--- config.mk ---
export PLATFORM = asap7
export DESIGN_NAME = control_sequencer
export DESIGN_NICKNAME = d
export VERILOG_FILES = /design/src/rtl/nsc8_pkg.sv /design/src/rtl/control_decode.sv /design/src/rtl/control_sequencer.sv
export SDC_FILE = /design/constraint.sdc
export NUM_CORES = 1
export LEC_CHECK = 0
export ABC_AREA = 1
export BUFFER_PORTS_ARGS = -buffer_cell BUFx2_ASAP7_75t_R
export CAP_MARGIN = 10
export CELL_PAD_IN_SITES_DETAIL_PLACEMENT = 1
export CELL_PAD_IN_SITES_GLOBAL_PLACEMENT = 1
export CORE_UTILIZATION = 36
export CORNER = BC
export CTS_BUF_LIST = BUFx2_ASAP7_75t_R BUFx4_ASAP7_75t_R BUFx8_ASAP7_75t_R
export CTS_CLUSTER_DIAMETER = 40
export DETAILED_ROUTE_END_ITERATION = 6
export PLACE_DENSITY_LB_ADDON = 0.15
export SLEW_MARGIN = 20
export SYNTH_ARGS = -nofsm -noshare
export SYNTH_HDL_FRONTEND = slang
export SYNTH_SLANG_ARGS = --single-unit
--- constraint.sdc ---
# times in ps, capacitances in fF
create_clock -name clk -period 150 [get_ports clk]
set_input_delay 7.5 -clock clk [delete_from_list [all_inputs] [get_ports clk]]
set_output_delay 7.5 -clock clk [all_outputs]
set_load 1 [all_outputs]
--- src/rtl/nsc8_pkg.sv ---
// Shared definitions for the NSC-8 control path: state encodings,
// opcode constants, the control-strobe bundle and instruction step counts.
package nsc8_pkg;

  typedef enum logic [2:0] {
    ST_IDLE   = 3'd0,
    ST_FETCH0 = 3'd1,
    ST_FETCH1 = 3'd2,
    ST_EXEC1  = 3'd3,
    ST_EXEC2  = 3'd4,
    ST_EXEC3  = 3'd5,
    ST_HALT   = 3'd6
  } state_t;

  localparam logic [3:0] OP_NOP = 4'h0;
  localparam logic [3:0] OP_LDA = 4'h1;
  localparam logic [3:0] OP_ADD = 4'h2;
  localparam logic [3:0] OP_SUB = 4'h3;
  localparam logic [3:0] OP_STA = 4'h4;
  localparam logic [3:0] OP_LDI = 4'h5;
  localparam logic [3:0] OP_JMP = 4'h6;
  localparam logic [3:0] OP_OUT = 4'hE;
  localparam logic [3:0] OP_HLT = 4'hF;

  // One bit per control line; the first five are the bus drivers.
  typedef struct packed {
    logic pc_out_enable;
    logic ram_output_enable;
    logic ir_out_enable;
    logic output_enable;
    logic alu_output_enable;
    logic mar_load;
    logic ir_load;
    logic load_a;
    logic load_immediate_a;
    logic load_b;
    logic ram_write;
    logic pc_load;
    logic out_load;
    logic pc_enable;
    logic alu_sub;
    logic halted;
  } ctrl_t;

  // Number of EXEC states an opcode occupies before returning to FETCH0.
  function automatic logic [1:0] exec_steps(input logic [3:0] op);
    case (op)
      OP_LDA, OP_STA: return 2'd2;
      OP_ADD, OP_SUB: return 2'd3;
      default:        return 2'd1;
    endcase
  endfunction

endpackage

--- src/rtl/control_decode.sv ---
// Combinational micro-step decoder: (state, opcode) -> control strobes.
module control_decode
  import nsc8_pkg::*;
(
  input  state_t     state,
  input  logic [3:0] opcode,
  output ctrl_t      ctrl
);

  // Strobes for the current micro-step; everything idles low unless named.
  always_comb begin
    // NOTE: assigning a default to every output before the case keeps
    // unlisted paths from holding their old value, which would infer latches.
    ctrl = '0;
    case (state)
      ST_FETCH0: begin
        ctrl.pc_out_enable = 1'b1;
        ctrl.mar_load      = 1'b1;
      end
      ST_FETCH1: begin
        ctrl.ram_output_enable = 1'b1;
        ctrl.ir_load           = 1'b1;
        ctrl.pc_enable         = 1'b1;
      end
      ST_EXEC1: begin
        case (opcode)
          OP_LDA, OP_ADD, OP_SUB, OP_STA: begin
            ctrl.ir_out_enable = 1'b1;
            ctrl.mar_load      = 1'b1;
          end
          OP_LDI: begin
            ctrl.ir_out_enable    = 1'b1;
            ctrl.load_immediate_a = 1'b1;
          end
          OP_JMP: begin
            ctrl.ir_out_enable = 1'b1;
            ctrl.pc_load       = 1'b1;
          end
          OP_OUT: begin
            ctrl.output_enable = 1'b1;
            ctrl.out_load      = 1'b1;
          end
          default: ;  // NOP, HLT and undefined opcodes idle for one cycle
        endcase
      end
      ST_EXEC2: begin
        case (opcode)
          OP_LDA: begin
            ctrl.ram_output_enable = 1'b1;
            ctrl.load_a            = 1'b1;
          end
          OP_ADD, OP_SUB: begin
            ctrl.ram_output_enable = 1'b1;
            ctrl.load_b            = 1'b1;
          end
          OP_STA: begin
            ctrl.output_enable = 1'b1;
            ctrl.ram_write     = 1'b1;
          end
          default: ;
        endcase
      end
      ST_EXEC3: begin
        if (opcode == OP_ADD || opcode == OP_SUB) begin
          ctrl.alu_output_enable = 1'b1;
          ctrl.load_a            = 1'b1;
          ctrl.alu_sub           = (opcode == OP_SUB);
        end
      end
      ST_HALT: ctrl.halted = 1'b1;
      default: ;
    endcase
  end

endmodule

--- src/rtl/control_sequencer.sv ---
// NSC-8 Moore control sequencer: holds the state register and the
// instruction register, and fans the decoded strobe bundle out to ports.
module control_sequencer
  import nsc8_pkg::*;
#(
  parameter int X = 8
) (
  input  logic         clk,
  input  logic         rst_n,
  input  logic [X-1:0] instr_in,
  output logic         pc_out_enable,
  output logic         ram_output_enable,
  output logic         ir_out_enable,
  output logic         output_enable,
  output logic         alu_output_enable,
  output logic         mar_load,
  output logic         ir_load,
  output logic         load_a,
  output logic         load_immediate_a,
  output logic         load_b,
  output logic         ram_write,
  output logic         pc_load,
  output logic         out_load,
  output logic         pc_enable,
  output logic         alu_sub,
  output logic         halted,
  output logic [2:0]   state_out
);

  state_t     state;
  state_t     state_next;
  logic [X-1:0] ir;
  logic [3:0] opcode;
  logic [1:0] steps;
  ctrl_t      ctrl;
  logic       unused_operand;

  assign opcode = ir[X-1:X-4];
  assign steps  = exec_steps(opcode);

  // The operand nibble only ever reaches the bus through the IR itself.
  assign unused_operand = ^ir[X-5:0];

  // State register; reset drops straight to IDLE from any state.
  always_ff @(posedge clk or negedge rst_n) begin
    // NOTE: registers use non-blocking assignments so every flop samples
    // the pre-edge values, independent of statement order.
    if (!rst_n) state <= ST_IDLE;
    else        state <= state_next;
  end

  // Instruction register captures the data bus at the end of FETCH1 only.
  always_ff @(posedge clk or negedge rst_n) begin
    if (!rst_n)                  ir <= '0;
    else if (state == ST_FETCH1) ir <= instr_in;
  end

  // Next-state sequencing; the opcode's step count decides where EXEC ends.
  always_comb begin
    state_next = ST_IDLE;
    case (state)
      ST_IDLE:   state_next = ST_FETCH0;
      ST_FETCH0: state_next = ST_FETCH1;
      ST_FETCH1: state_next = ST_EXEC1;
      ST_EXEC1: begin
        if (opcode == OP_HLT)     state_next = ST_HALT;
        else if (steps == 2'd1)   state_next = ST_FETCH0;
        else                      state_next = ST_EXEC2;
      end
      ST_EXEC2:  state_next = (steps == 2'd2) ? ST_FETCH0 : ST_EXEC3;
      ST_EXEC3:  state_next = ST_FETCH0;
      ST_HALT:   state_next = ST_HALT;
      default:   state_next = ST_IDLE;
    endcase
  end

  control_decode u_decode (
    .state  (state),
    .opcode (opcode),
    .ctrl   (ctrl)
  );

  assign pc_out_enable     = ctrl.pc_out_enable;
  assign ram_output_enable = ctrl.ram_output_enable;
  assign ir_out_enable     = ctrl.ir_out_enable;
  assign output_enable     = ctrl.output_enable;
  assign alu_output_enable = ctrl.alu_output_enable;
  assign mar_load          = ctrl.mar_load;
  assign ir_load           = ctrl.ir_load;
  assign load_a            = ctrl.load_a;
  assign load_immediate_a  = ctrl.load_immediate_a;
  assign load_b            = ctrl.load_b;
  assign ram_write         = ctrl.ram_write;
  assign pc_load           = ctrl.pc_load;
  assign out_load          = ctrl.out_load;
  assign pc_enable         = ctrl.pc_enable;
  assign alu_sub           = ctrl.alu_sub;
  assign halted            = ctrl.halted;
  assign state_out         = state;

endmodule
## After elaboration in Yosys (flattened, before gate mapping)

Cells that the tools add are included.

- Shift-type cells: 0
- $lt $le $gt $ge: 0
- Equality and inequality tests: 16
- Divide/modulo/power cells: 0
- Muxes and demuxes: 29
- Bitwise operators: 0
- Multiply operators: 0
- Add/subtract/negate cells: 0
- Reduce and logical (&&, ||, !) cells: 8

Operators by type and width:

| cell | number |
|---|---|
| $mux 1 | 18 |
| $pmux 3 s6 | 1 |
| $eq 4x3->1 const B | 3 |
| $eq 3x3->1 const B | 3 |
| $mux 3 | 3 |
| $eq 4x2->1 const B | 2 |
| $eq 4x4->1 const B | 2 |
| $pmux 1 s2 | 4 |
| $eq 3x2->1 const B | 2 |
| $reduce_or 2->1 | 3 |
| $reduce_or 6->1 | 1 |
| $eq 4x1->1 const B | 1 |
| $mux 2 | 2 |
| $pmux 2 s2 | 1 |
| $reduce_or 4->1 | 1 |
| $eq 3x1->1 const B | 1 |
| $logic_not 3->1 | 1 |
| $reduce_or 3->1 | 1 |
| $eq 2x1->1 const B | 1 |
| $eq 2x2->1 const B | 1 |
| $logic_or 1x1->1 | 1 |

- RAM bits: 0
- Memories kept: 0
- Bits in registers: 11
- Latch bits: 0
- ROM bits: 0

## Logic depth before layout (Yosys ltp)

Gate-level depths: netlist of the first run.

- Depth in word-level cells: 7
- Gate-level depth with buffers: 7

## Cells and area by module

A second synthesis of the first run with hierarchy kept.

- Cell total of the unflattened synthesis: 103
- Area total of the unflattened synthesis: 12.233 sq um

By module, submodules not included:

| module | sequential area each (sq um) | area an instance (sq um) | cells an instance | times used |
|---|---|---|---|---|
| control_sequencer | 2.654 | 6.940 | 49 | 1 |
| control_decode | 0.000 | 5.293 | 54 | 1 |

## Worst setup path before layout of the first run

Ideal clock, no wire load.

- Path kind: reg2reg
- From: register ir[6]
- To: register state[2], in the netlist state_out[2]
- Cell stages (with the launch flop): 8
- Slack: -4.6 ps
- Setup time: 14.9 ps
- Arrival time: 139.7 ps
- Clock period less this slack: 154.6 ps
- Path through: DFFASRHQNx1 INVx3 NAND2x2 NOR2x2 NOR2x2 NAND2x2 NAND2x2 NAND2x2

- Longest elaborated chain between the ends: 7

Ends and longest elaborated chain:

| what | line | source |
|---|---|---|
| from (decl) | control_sequencer.sv:32 | `logic [X-1:0] ir;` |
| from (signal assigned) | control_sequencer.sv:55 | `else if (state == ST_FETCH1) ir <= instr_in;` |
| $eq 4x2->1, or another cell as far along | nsc8_pkg.sv:47 | `case (op)` |
| $reduce_or 2->1, on equally long branches | n/a |  |
| $pmux 2 s2 | nsc8_pkg.sv:47 |  |
| $eq 2x1->1 | control_sequencer.sv:67 | `else if (steps == 2'd1) state_next = ST_FETCH0;` |
| $mux 3 | control_sequencer.sv:67 |  |
| $mux 3 | control_sequencer.sv:66 | `if (opcode == OP_HLT) state_next = ST_HALT;` |
| $pmux 3 s6 (*) | control_sequencer.sv:61 | `case (state)` |
| net state_next[2] | control_sequencer.sv:31 | `state_t state_next;` |
| to (signal assigned) | control_sequencer.sv:49 | `else state <= state_next;` |
| to (decl) | control_sequencer.sv:30 | `state_t state;` |

Mark *: on every way through the listed nets, which the timed path passes. The rest lies on a longest branch.
A chain may end at the register's enable or synchronous reset.

## Worst setup path after layout of the first run

- From: register ir[5]
- To: output port ir_out_enable

- Longest elaborated chain between the ends: 4

Ends and longest elaborated chain:

| what | line | source |
|---|---|---|
| $eq 4x3->1, or another cell as far along | control_decode.sv:26 | `case (opcode)` |
| $reduce_or 6->1 (no source line) (*) | n/a |  |
| $mux 1 (*) | control_decode.sv:26 |  |
| $mux 1 (*) | control_decode.sv:15 | `case (state)` |
| to (decl) | control_sequencer.sv:13 | `output logic ir_out_enable,` |

Mark *: on every way between the ends. The rest lies on a longest branch, timed or not.

==> run summary, run 1 <==
TritonCTS buffer count: 3
Synth top area share: 26.0%
Fraction of layout cells with a size suffix above 1: 70.9%
CP peak stage delay: 57 ps
Static leakage: 0.0119 uW
Post-synthesis sequential area ratio: 26.0%
Fmax: 5.30 GHz
Sink Count: 7
Synthesized area per cell: 0.136 sq um
Hold Crit Depth: 3
FF-to-FF path depth: 7
Initial Util: 37.6%
Filler cell count in the final layout: 231
Port Buffers: 24
FF+latch area: 2.65 sq um
Global-route wire length before repair: 461 um
Synth-to-Final Area Change: 73.1%
Largest net degree at the start of global routing: 12
I/O pin cnt: 29
Vias in the first global route: 996
Worst-path maximum fanout: 4
Core ar.: 27.1 sq um
Row Count: 19
Origin of the critical flop-to-flop path: ir[5]
Status: finished, violations left
Unique masters post-synth: 25
Reg2Reg Capture Point: state_out[2]
Worst-Margin Slew: 44.1 ps
Drt total wl: 276 um
Setup Skew: 2.05 ps
Flops & latches, synth: 7
Peak supply drop: 0.0175 V
Root buffer cell: BUFx2
Cell Area, Synth: 10.2 sq um
Grt ovf: 0
Residual DRC: 0
DRT iter0 DRCs: 7
Final core occ: 65.1%
Commonest cells after routing, fill and taps aside: 40 x BUFx3, 21 x BUFx2, 9 x NAND2x2
N_diodes: 0
Critical path, cell by cell: BUFx3, OR4x1, NOR2x2, NOR2x2, NAND2x2, BUFx3
Placed wire-length estimate: 201 um
Worst slew margin: 86.2%
Most common cell after layout, fill and taps aside: BUFx3
Vias post-DR: 890
Minimum clock period: 189 ps
Reg2reg setup slack: -17 ps
Hold path startpoint: instr_in[4]
Area of the multi-input gates: 6.59 sq um
CTS tree: built
Place WS: -13.6 ps
Final Cycle Share: 126%
CP Capture Type: output pin
Die height: 7.32 um
Critical-path top delay cell: DFFASRHQNx1
Die Wd: 7.32 um
Worst skew pair latency: 28 ps
Setup ws final: -38.6 ps
Required time worst endpoint: 143 ps
Finished Cell Area: 17.7 sq um
Number of detailed-route iterations in the first pass: 2
DP Area: 14.8 sq um
Nets: 159
Slew Viols, Final: 0
Post-synth top area cell: DFFASRHQNx1
Vias/cell: 4.78
Placer's final routability congestion estimate: 0.469
Worst Hold Class: input pin to flip-flop
Violated checks: negative setup slack
Clock Pin Slew Worst Setup and Hold Paths: 12 ps
Top cells by area, synth: DFFASRHQNx1 26%, NAND2x2 13%, NOR2x2 10%
Drt wl/cell: 1.48 um
WP data arrival: 181 ps
Syn Inst Count: 75
Setup Viol. Count Final: 18
YS warnings: 1
MaxCap Viol Count: 0
RSZ-0062 raised after global routing: true
Die footprint: 53.6 sq um
Critical path type: flip-flop to output pin
Worst Hold End: ir[4]
H-tree depth: 1
Startpoint types: flip-flop
Clk buf depth: 2
Aggregate global-route resource usage: 7.23%
Pwr Density: 59,100 nW/um^2
Antenna viol nets, final: 0
Hold Violations, Final: 0
CP Buf/Inv Count: 2
CP delay by family, top: simple AND/OR/NAND/NOR gates
-- where the power goes --
group | total (uW) | switching (uW) | leakage (uW) | internal [uW]
Clock | 62.9 | 27.8 | 0.000174 | 35.1
Combinational | 826 | 390 | 0.0110 | 436
Sequential | 156 | 38.0 | 0.000801 | 118
-- worst min-delay path, stage by stage --
cell	delay, ps
BUFx2	11
BUFx2	12
AO21x1	14
-- sequential cells by signal (all words and copies together), names as in the netlist --
| register | cells |
|---|---|
| ir | 4 |
| state_out | 3 |
-- per-layer routing --
layer / part of all wire, % / track usage, % / vias to the layer above / wire [um]
M3: 57 / 17.1 / 37 / 156
M7: 0 / 0 / - / 0
M6: 0 / 0 / 0 / 0
M5: 5.1 / 3.37 / 0 / 14
M1: - / - / 368 / -
M4: 4.7 / 1.61 / 18 / 13
M2: 33 / 12.8 / 467 / 91
-- timing repair --
action | 4_1_cts | 5_1_grt
setup buffers | 8 | 5
gates resized for setup | 19 | 5
setup endpoints to repair | 18 | 19
hold endpoints to repair | 11 | 0
pin swaps | 7 | 8
hold buffers | 7 | 0
-- metrics by stage --
step / total power (uW) / cells / TNS (ps) / hold slack [ps]
6_report: 1040 / 186 / -378 / 3.41
5_1_grt: 1080 / 186 / -482 / 2.98
4_1_cts: 993 / 181 / -370 / 3.81
3_5_place_dp: 822 / 162 / -65.9 / 12.8
3_3_place_gp: 811 / 162 / -49.4 / 12.8
2_1_floorplan: 610 / 81 / -2.89 / -9.40
-- logic make-up after synthesis --
kind of cell | synth area share (%)
DFF | 26.0
other | 0.429
AOI/OAI and AO/OA | 10.6
buffers and inverters | 11.3
and+or+nand+nor | 51.7
-- cell usage after synthesis --
cell	number
BUFx12f	1
OR4x1	1
BUFx2	1
AND4x2	1
AND2x4	2
DFFASRHQNx1	7
AND3x1	2
BUFx6f	1
INVx2	3
AND2x2	2
AOI21x1	2
NOR2x2	7
OAI21x1	1
AO21x1	6
INVx4	2
NOR3x2	1
AND3x4	2
TIEHIx1	1
NOR2x1	8
NAND3x1	1
NAND2x2	9
INVx1	4
AO21x2	2
NAND2x1	6
INVx3	2
-- layout make-up --
type,instances,area share (%)
Multi-Input combinational cell,53,37.3
Sequential cell,7,15.0
Tap cell,38,6.27
Clock buffer,4,1.65
Tie cell,7,1.73
Timing Repair Buffer,66,34.1
Inverter,11,3.96
-- worst max path at each step --
stage,end,startpoint,slack [ps],depth (start not counted)
3_5_place_dp,ir_out_enable,ir[7],-14,7
4_1_cts,ir_out_enable,ir[5],-36,6
2_1_floorplan,state_out[2],ir[6],-3,7
3_3_place_gp,ir_out_enable,ir[6],-11,7
5_1_grt,load_a,ir[5],-45,6
6_report,ir_out_enable,ir[5],-39,6
Power figures use the tool's default switching activity.
==> run 2, diff against run 1 <==
GPL_TIMING_DRIVEN = 0   (was default)
==> run 2 against run 1 <==
Effect of this change: the run still ends with negative setup slack unresolved; register-to-register slack improved by 4 ps; via count increased by 0.90%; fmax is 3.5% higher; sequential share of layout area decreased by 0.73 points; sequential cell count did not move; global-route usage is 0.17 points lower; combinational power rose by 7.3%; final cell count shrank 1.1%; design area rose by 5.1%; clock power is 2% lower; critical path depth is 1 higher; critical path type unchanged; critical endpoint is now ram_output_enable; largest cell class unchanged.
==> run summary, run 2 (synthesis gave the netlist of run 1 again) <==
Hold path startpoint: instr_in[7]
Max FFs per register: 4 (unchanged)
Die Wd: 7.32 um (unchanged)
Row Count: 19 (unchanged)
Hold Crit Depth: 3 (unchanged)
Reg2reg setup slack: -13 ps (+4 ps)
FF-to-FF path depth: 9 (+2)
Worst Hold End: ir[7]
I/O pin cnt: 29 (unchanged)
Number of detailed-route iterations in the first pass: 3 (+1)
Reg2Reg Capture Point: state_out[2]
Core ar.: 27.1 sq um (unchanged)
Setup TNS: -320 ps (+57.8 ps)
Clock network fraction of total power: 5.6% (-0.4 points)
P_int: 607 uW (+3.0%)
Vias/cell: 4.88 (+2.0%)
Worst slew margin: 87.2% (+0.96 points)
Nets: 157 (-1.3%)
WHS: 4.61 ps (+1.20 ps)
Sink Count: 7 (unchanged)
Pwr Density: 58,800 nW/um^2 (-0.46%)
Sequential share of power: 13.3% (-1.6 points)
DRT iter0 DRCs: 7 (unchanged)
Clk buf depth: 2 (unchanged)
Vias in the first global route: 906 (-9.0%)
Sw frac: 44.5% (+0.85 points)
Commonest cells after routing, fill and taps aside: 29 x BUFx3, 20 x BUFx2, 19 x BUFx6f
CP Capture Type: output pin
Setup Skew: 1.75 ps (-0.302 ps)
Status: finished, violations left
Global-route wire length before repair: 445 um (-3.5%)
Drt total wl: 285 um (+3.3%)
Root buffer cell: BUFx2
Static leakage: 0.0134 uW (+12%)
Slew Viols, Final: 0 (unchanged)
Setup Viol. Count Final: 20 (+2)
N_diodes: 0 (unchanged)
Switching power total: 486 uW (+6.7%)
Placed wire-length estimate: 163 um (-19%)
M3 routed WL: 159 um (+1.9%)
Peak supply drop: 0.0208 V (+19%)
Worst Hold Class: input pin to flip-flop
Reg with most FFs: ir
Grt ovf: 0 (unchanged)
Critical path type: flip-flop to output pin
Final Cycle Share: 121% (-4.3 points)
Initial Util: 37.6% (unchanged)
WP data arrival: 175 ps (-6 ps)
Antenna viol nets, final: 0 (unchanged)
M2 WL: 97 um (+6.6%)
Clock Pin Slew Worst Setup and Hold Paths: 11 ps (about the same)
Final core occ: 68.4% (+3.3 points)
Die footprint: 53.6 sq um (unchanged)
Worst-Margin Slew: 41.0 ps (-3.08 ps)
Drt wl/cell: 1.55 um (+4.4%)
Hold Violations, Final: 0 (unchanged)
TritonCTS buffer count: 3 (unchanged)
MaxCap Viol Count: 0 (unchanged)
Worst skew pair latency: 28 ps (about the same)
Fmax: 5.49 GHz (+3.5%)
Vias post-DR: 898 (+0.90%)
Placer's final routability congestion estimate: 0.466 (-0.66%)
Combinational Power Share: 81.1% (+2.0 points)
Violated checks: negative setup slack
Most common cell after layout, fill and taps aside: BUFx3
Origin of the critical flop-to-flop path: ir[6]
Required time worst endpoint: 143 ps (about the same)
Minimum clock period: 182 ps (-6.39 ps)
CTS tree: built
Residual DRC: 0 (unchanged)
Aggregate global-route resource usage: 7.05% (-0.17 points)
Synth-to-Final Area Change: 82.0%
Setup ws final: -32.2 ps (+6.39 ps)
Largest net degree at the start of global routing: 8 (-4)
RSZ-0062 raised after global routing: true
DR WL M4: 16 um (+23%)
H-tree depth: 1 (unchanged)
Worst-path maximum fanout: 4 (unchanged)
Startpoint types: flip-flop
Die height: 7.32 um (unchanged)
Port Buffers: 24 (unchanged)
Fraction of layout cells with a size suffix above 1: 76.7% (+5.8 points)
Place WS: -18.9 ps (-5.32 ps)
run 2: worst max-delay path, stage by stage, from the launching register on:
cell and delay (ps):
DFFASRHQNx1 51, INVx4 12, BUFx6f 15, AND3x4 22, AND2x4 16, NOR2x2 7
NAND2x1 10, BUFx3 13
run 2: through the flow:
step           instances  cell area, sq um  total power [uW]
6_report             184              18.6              1090
5_1_grt              184              18.6              1130
4_1_cts              175              16.9               988
3_5_place_dp         143              13.3               705
3_3_place_gp         143              13.3               701
2_1_floorplan         81              10.5               610
run 2: how the worst max path moves through the flow:
stage                            start           endpoint  cells after the start  slack (ps)
final                     state_out[2]  ram_output_enable                      7         -32
after global routing             ir[6]      ir_out_enable                      8         -39
after CTS                        ir[7]             load_a                      7         -31
after detailed placement         ir[7]      ir_out_enable                      7         -19
after global placement           ir[7]      ir_out_enable                      7         -18
after floorplan                  ir[6]       state_out[2]                      7          -3
run 2: metal layers:
metal / track usage (%) / share of wire [%]
M2: 13.2 / 34
M3: 15.9 / 56
M4: 2.09 / 5.6
M5: 3.05 / 4.2
M6: 0 / 0
M7: 0 / 0
run 2: area by class of cell:
type	instances	area (sq um)
Fill cell	228	8.57
Timing Repair Buffer	62	6.24
Sequential cell	7	2.65
Tap cell	38	1.11
Buffer	2	0.233
Multi-Input combinational cell	53	7.00
Clock buffer	4	0.292
Tie cell	7	0.306
Inverter	11	0.744
run 2: power by group through the flow:
stage               sequential (uW)  combinational (uW)  clock, uW
floorplan                       184                 426          0
global placement                189                 512          0
detailed placement              190                 515          0
CTS                             143                 784       60.7
global route                    147                 919       66.3
finish                          145                 886       61.6
run 2: what timing repair did:
item,CTS,global route
endpoints found under the hold margin,11,0
resized for setup,30,19
endpoints found under the setup margin,18,21
hold buffers,7,0
setup buffers,22,9
pin swaps,14,20
==> run 3, diff against run 2 <==
HOLD_SLACK_MARGIN = 15.0   (was default)
PLACE_DENSITY_LB_ADDON = 0.1   (was 0.15)
==> run 3 against run 2 <==
Effect of this change: non-clock buffer count is 2 higher; core utilization is 2.4 points lower; sequential share of layout area is 0.51 points higher; largest power group unchanged; the run still ends with negative setup slack unresolved; register-to-register slack better by 6 ps; sequential cell count stayed put; clock-buffer cell count stayed put; worst hold slack better by 12 ps; clock power is 1% lower; sequential power is 3% lower; via count is 0.22% higher; largest cell class unchanged; die area stayed put; first-iteration DRC count grew to 3.1 times the previous value; critical path type unchanged.
==> run summary, run 3 (synthesis gave the netlist of run 1 again) <==
Status: finished, violations left
Violated checks: negative setup slack
DP Area: 13.3 sq um (unchanged)
Antenna viol nets, final: 0 (unchanged)
Minimum clock period: 178 ps (-4.57 ps)
Initial Util: 37.6% (unchanged)
Finished Cell Area: 17.9 sq um (-3.5%)
DRT iter0 DRCs: 22 (+15)
Nets: 159 (+1.3%)
Peak supply drop: 0.0207 V (-0.41%)
WHS: 16.5 ps (+11.9 ps)
Placer's final routability congestion estimate: 0.472 (+1.2%)
Synth-to-Final Area Change: 75.7%
TritonCTS buffer count: 3 (unchanged)
Row Count: 19 (unchanged)
Worst Hold Class: input pin to flip-flop
Vias in the first global route: 943 (+4.1%)
GR Util M2: 11.3% (-1.9 points)
CP Capture Type: output pin
Worst slew margin: 89.6% (+2.4 points)
Total power: 1010 uW (-7.2%)
Die height: 7.32 um (unchanged)
Reg with most FFs: ir
CTS tree: built
Static leakage: 0.0124 uW (-7.8%)
Global-route wire length before repair: 414 um (-7.0%)
Placed wire-length estimate: 167 um (+2.4%)
Vias post-DR: 900 (+0.22%)
Origin of the critical flop-to-flop path: state_out[0]
Final Cycle Share: 118% (-3.0 points)
N_diodes: 0 (unchanged)
Number of detailed-route iterations in the first pass: 2 (-1)
WP data arrival: 170 ps (-5 ps)
Root buffer cell: BUFx2
Worst skew pair latency: 28 ps (about the same)
Fraction of layout cells with a size suffix above 1: 73.0% (-3.7 points)
Grt ovf: 0 (unchanged)
Hold path startpoint: instr_in[7]
RSZ-0062 raised after global routing: true
MaxCap Viol Count: 0 (unchanged)
Drt total wl: 267 um (-6.3%)
Fmax: 5.63 GHz (+2.6%)
M4 usage: 2.98% (+0.89 points)
Worst-Margin Slew: 33.3 ps (-7.71 ps)
Clk buf depth: 2 (unchanged)
Startpoint types: flip-flop
Slew Viols, Final: 0 (unchanged)
Final std cells w/o fill: 186 (+1.1%)
Most common cell after layout, fill and taps aside: BUFx3
Hold Violations, Final: 0 (unchanged)
Die Wd: 7.32 um (unchanged)
Aggregate global-route resource usage: 6.49% (-0.56 points)
Drt wl/cell: 1.44 um (-7.3%)
Clock Pin Slew Worst Setup and Hold Paths: 11 ps (about the same)
Setup ws final: -27.7 ps (+4.57 ps)
Core ar.: 27.1 sq um (unchanged)
Worst Setup SP: state_out[2]
Setup Skew: 1.26 ps (-0.485 ps)
Required time worst endpoint: 143 ps (about the same)
Residual DRC: 0 (unchanged)
Most used routing layer: M3
Sink Count: 7 (unchanged)
Die footprint: 53.6 sq um (unchanged)
Pwr Density: 56,600 nW/um^2 (-3.9%)
GR Layer Usage M3: 14.5% (-1.4 points)
Max FFs per register: 4 (unchanged)
Port Buffers: 24 (unchanged)
H-tree depth: 1 (unchanged)
Vias/cell: 4.84 (-0.85%)
I/O pin cnt: 29 (unchanged)
Setup Viol. Count Final: 20 (unchanged)
Critical path type: flip-flop to output pin
Commonest cells after routing, fill and taps aside: 30 x BUFx3, 28 x BUFx2, 12 x BUFx6f
Worst-path maximum fanout: 4 (unchanged)
Placed cells: 143 (unchanged)
Largest net degree at the start of global routing: 12 (+4)
[run 3: cell types whose count changed in the layout (fill, tap and decap cells not counted), sizes merged]
cell | before | now
BUF | 68 | 70
[run 3: final timing paths]
check	cells after the start	slack [ps]	to
worst max-delay path	7	-28	ram_output_enable
max in group asynchronous	5	116	ir[4]
min in group asynchronous	5	21	ir[6]
worst min-delay path	4	16	ir[7]
worst max register to register	6	-7	ir[5]
worst min register to register	3	67	state_out[0]
[run 3: report_power, final]
group / internal (uW) / switching [uW]
logic: 411 / 402
clock network: 35.1 / 26.0
registers: 118 / 22.4
total: 564 / 451
[run 3: metrics by stage]
step | TNS [ps] | setup WS, ps | util, %
floorplan | -2.89 | -2.89 | -
global placement | -62.1 | -17.9 | 49.1
detailed placement | -71.5 | -20.1 | 49.1
CTS | -262 | -26.0 | 64.2
global route | -421 | -33.2 | 66.1
finish | -310 | -27.7 | 66.1
[run 3: final cells by class]
class                   instances  area [sq um]
fillers                       221          9.21
multi-input cells              53          6.71
repair buffers                 64          5.89
flip-flops and latches          7          2.65
well taps                      38          1.11
inverters                      11         0.744
tie cells                       7         0.306
clock buffers                   4         0.292
plain buffers                   2         0.233
[run 3: layer usage]
layer  share of wire (%)  wire (um)  vias up
M2                    34         90      481
M1                     -          -      368
M4                   6.4         17       17
M6                     0          0        0
M7                     0          0        -
M5                   3.7         10        0
M3                    55        148       34
[run 3: critical path, cell delays in order (launching register included)]
cell         delay [ps]
DFFASRHQNx1          51
INVx4                12
BUFx6f               14
AND3x4               21
BUFx6f               13
NAND2x2               7
NAND2x1              10
BUFx3                13
[run 3: timing repair]
item | 4_1_cts | 5_1_grt
resized for setup | 18 | 11
pin swaps | 13 | 14
setup buffers | 23 | 7
hold endpoints to repair | 11 | 0
hold buffers | 12 | 0
endpoints found under the setup margin | 18 | 18
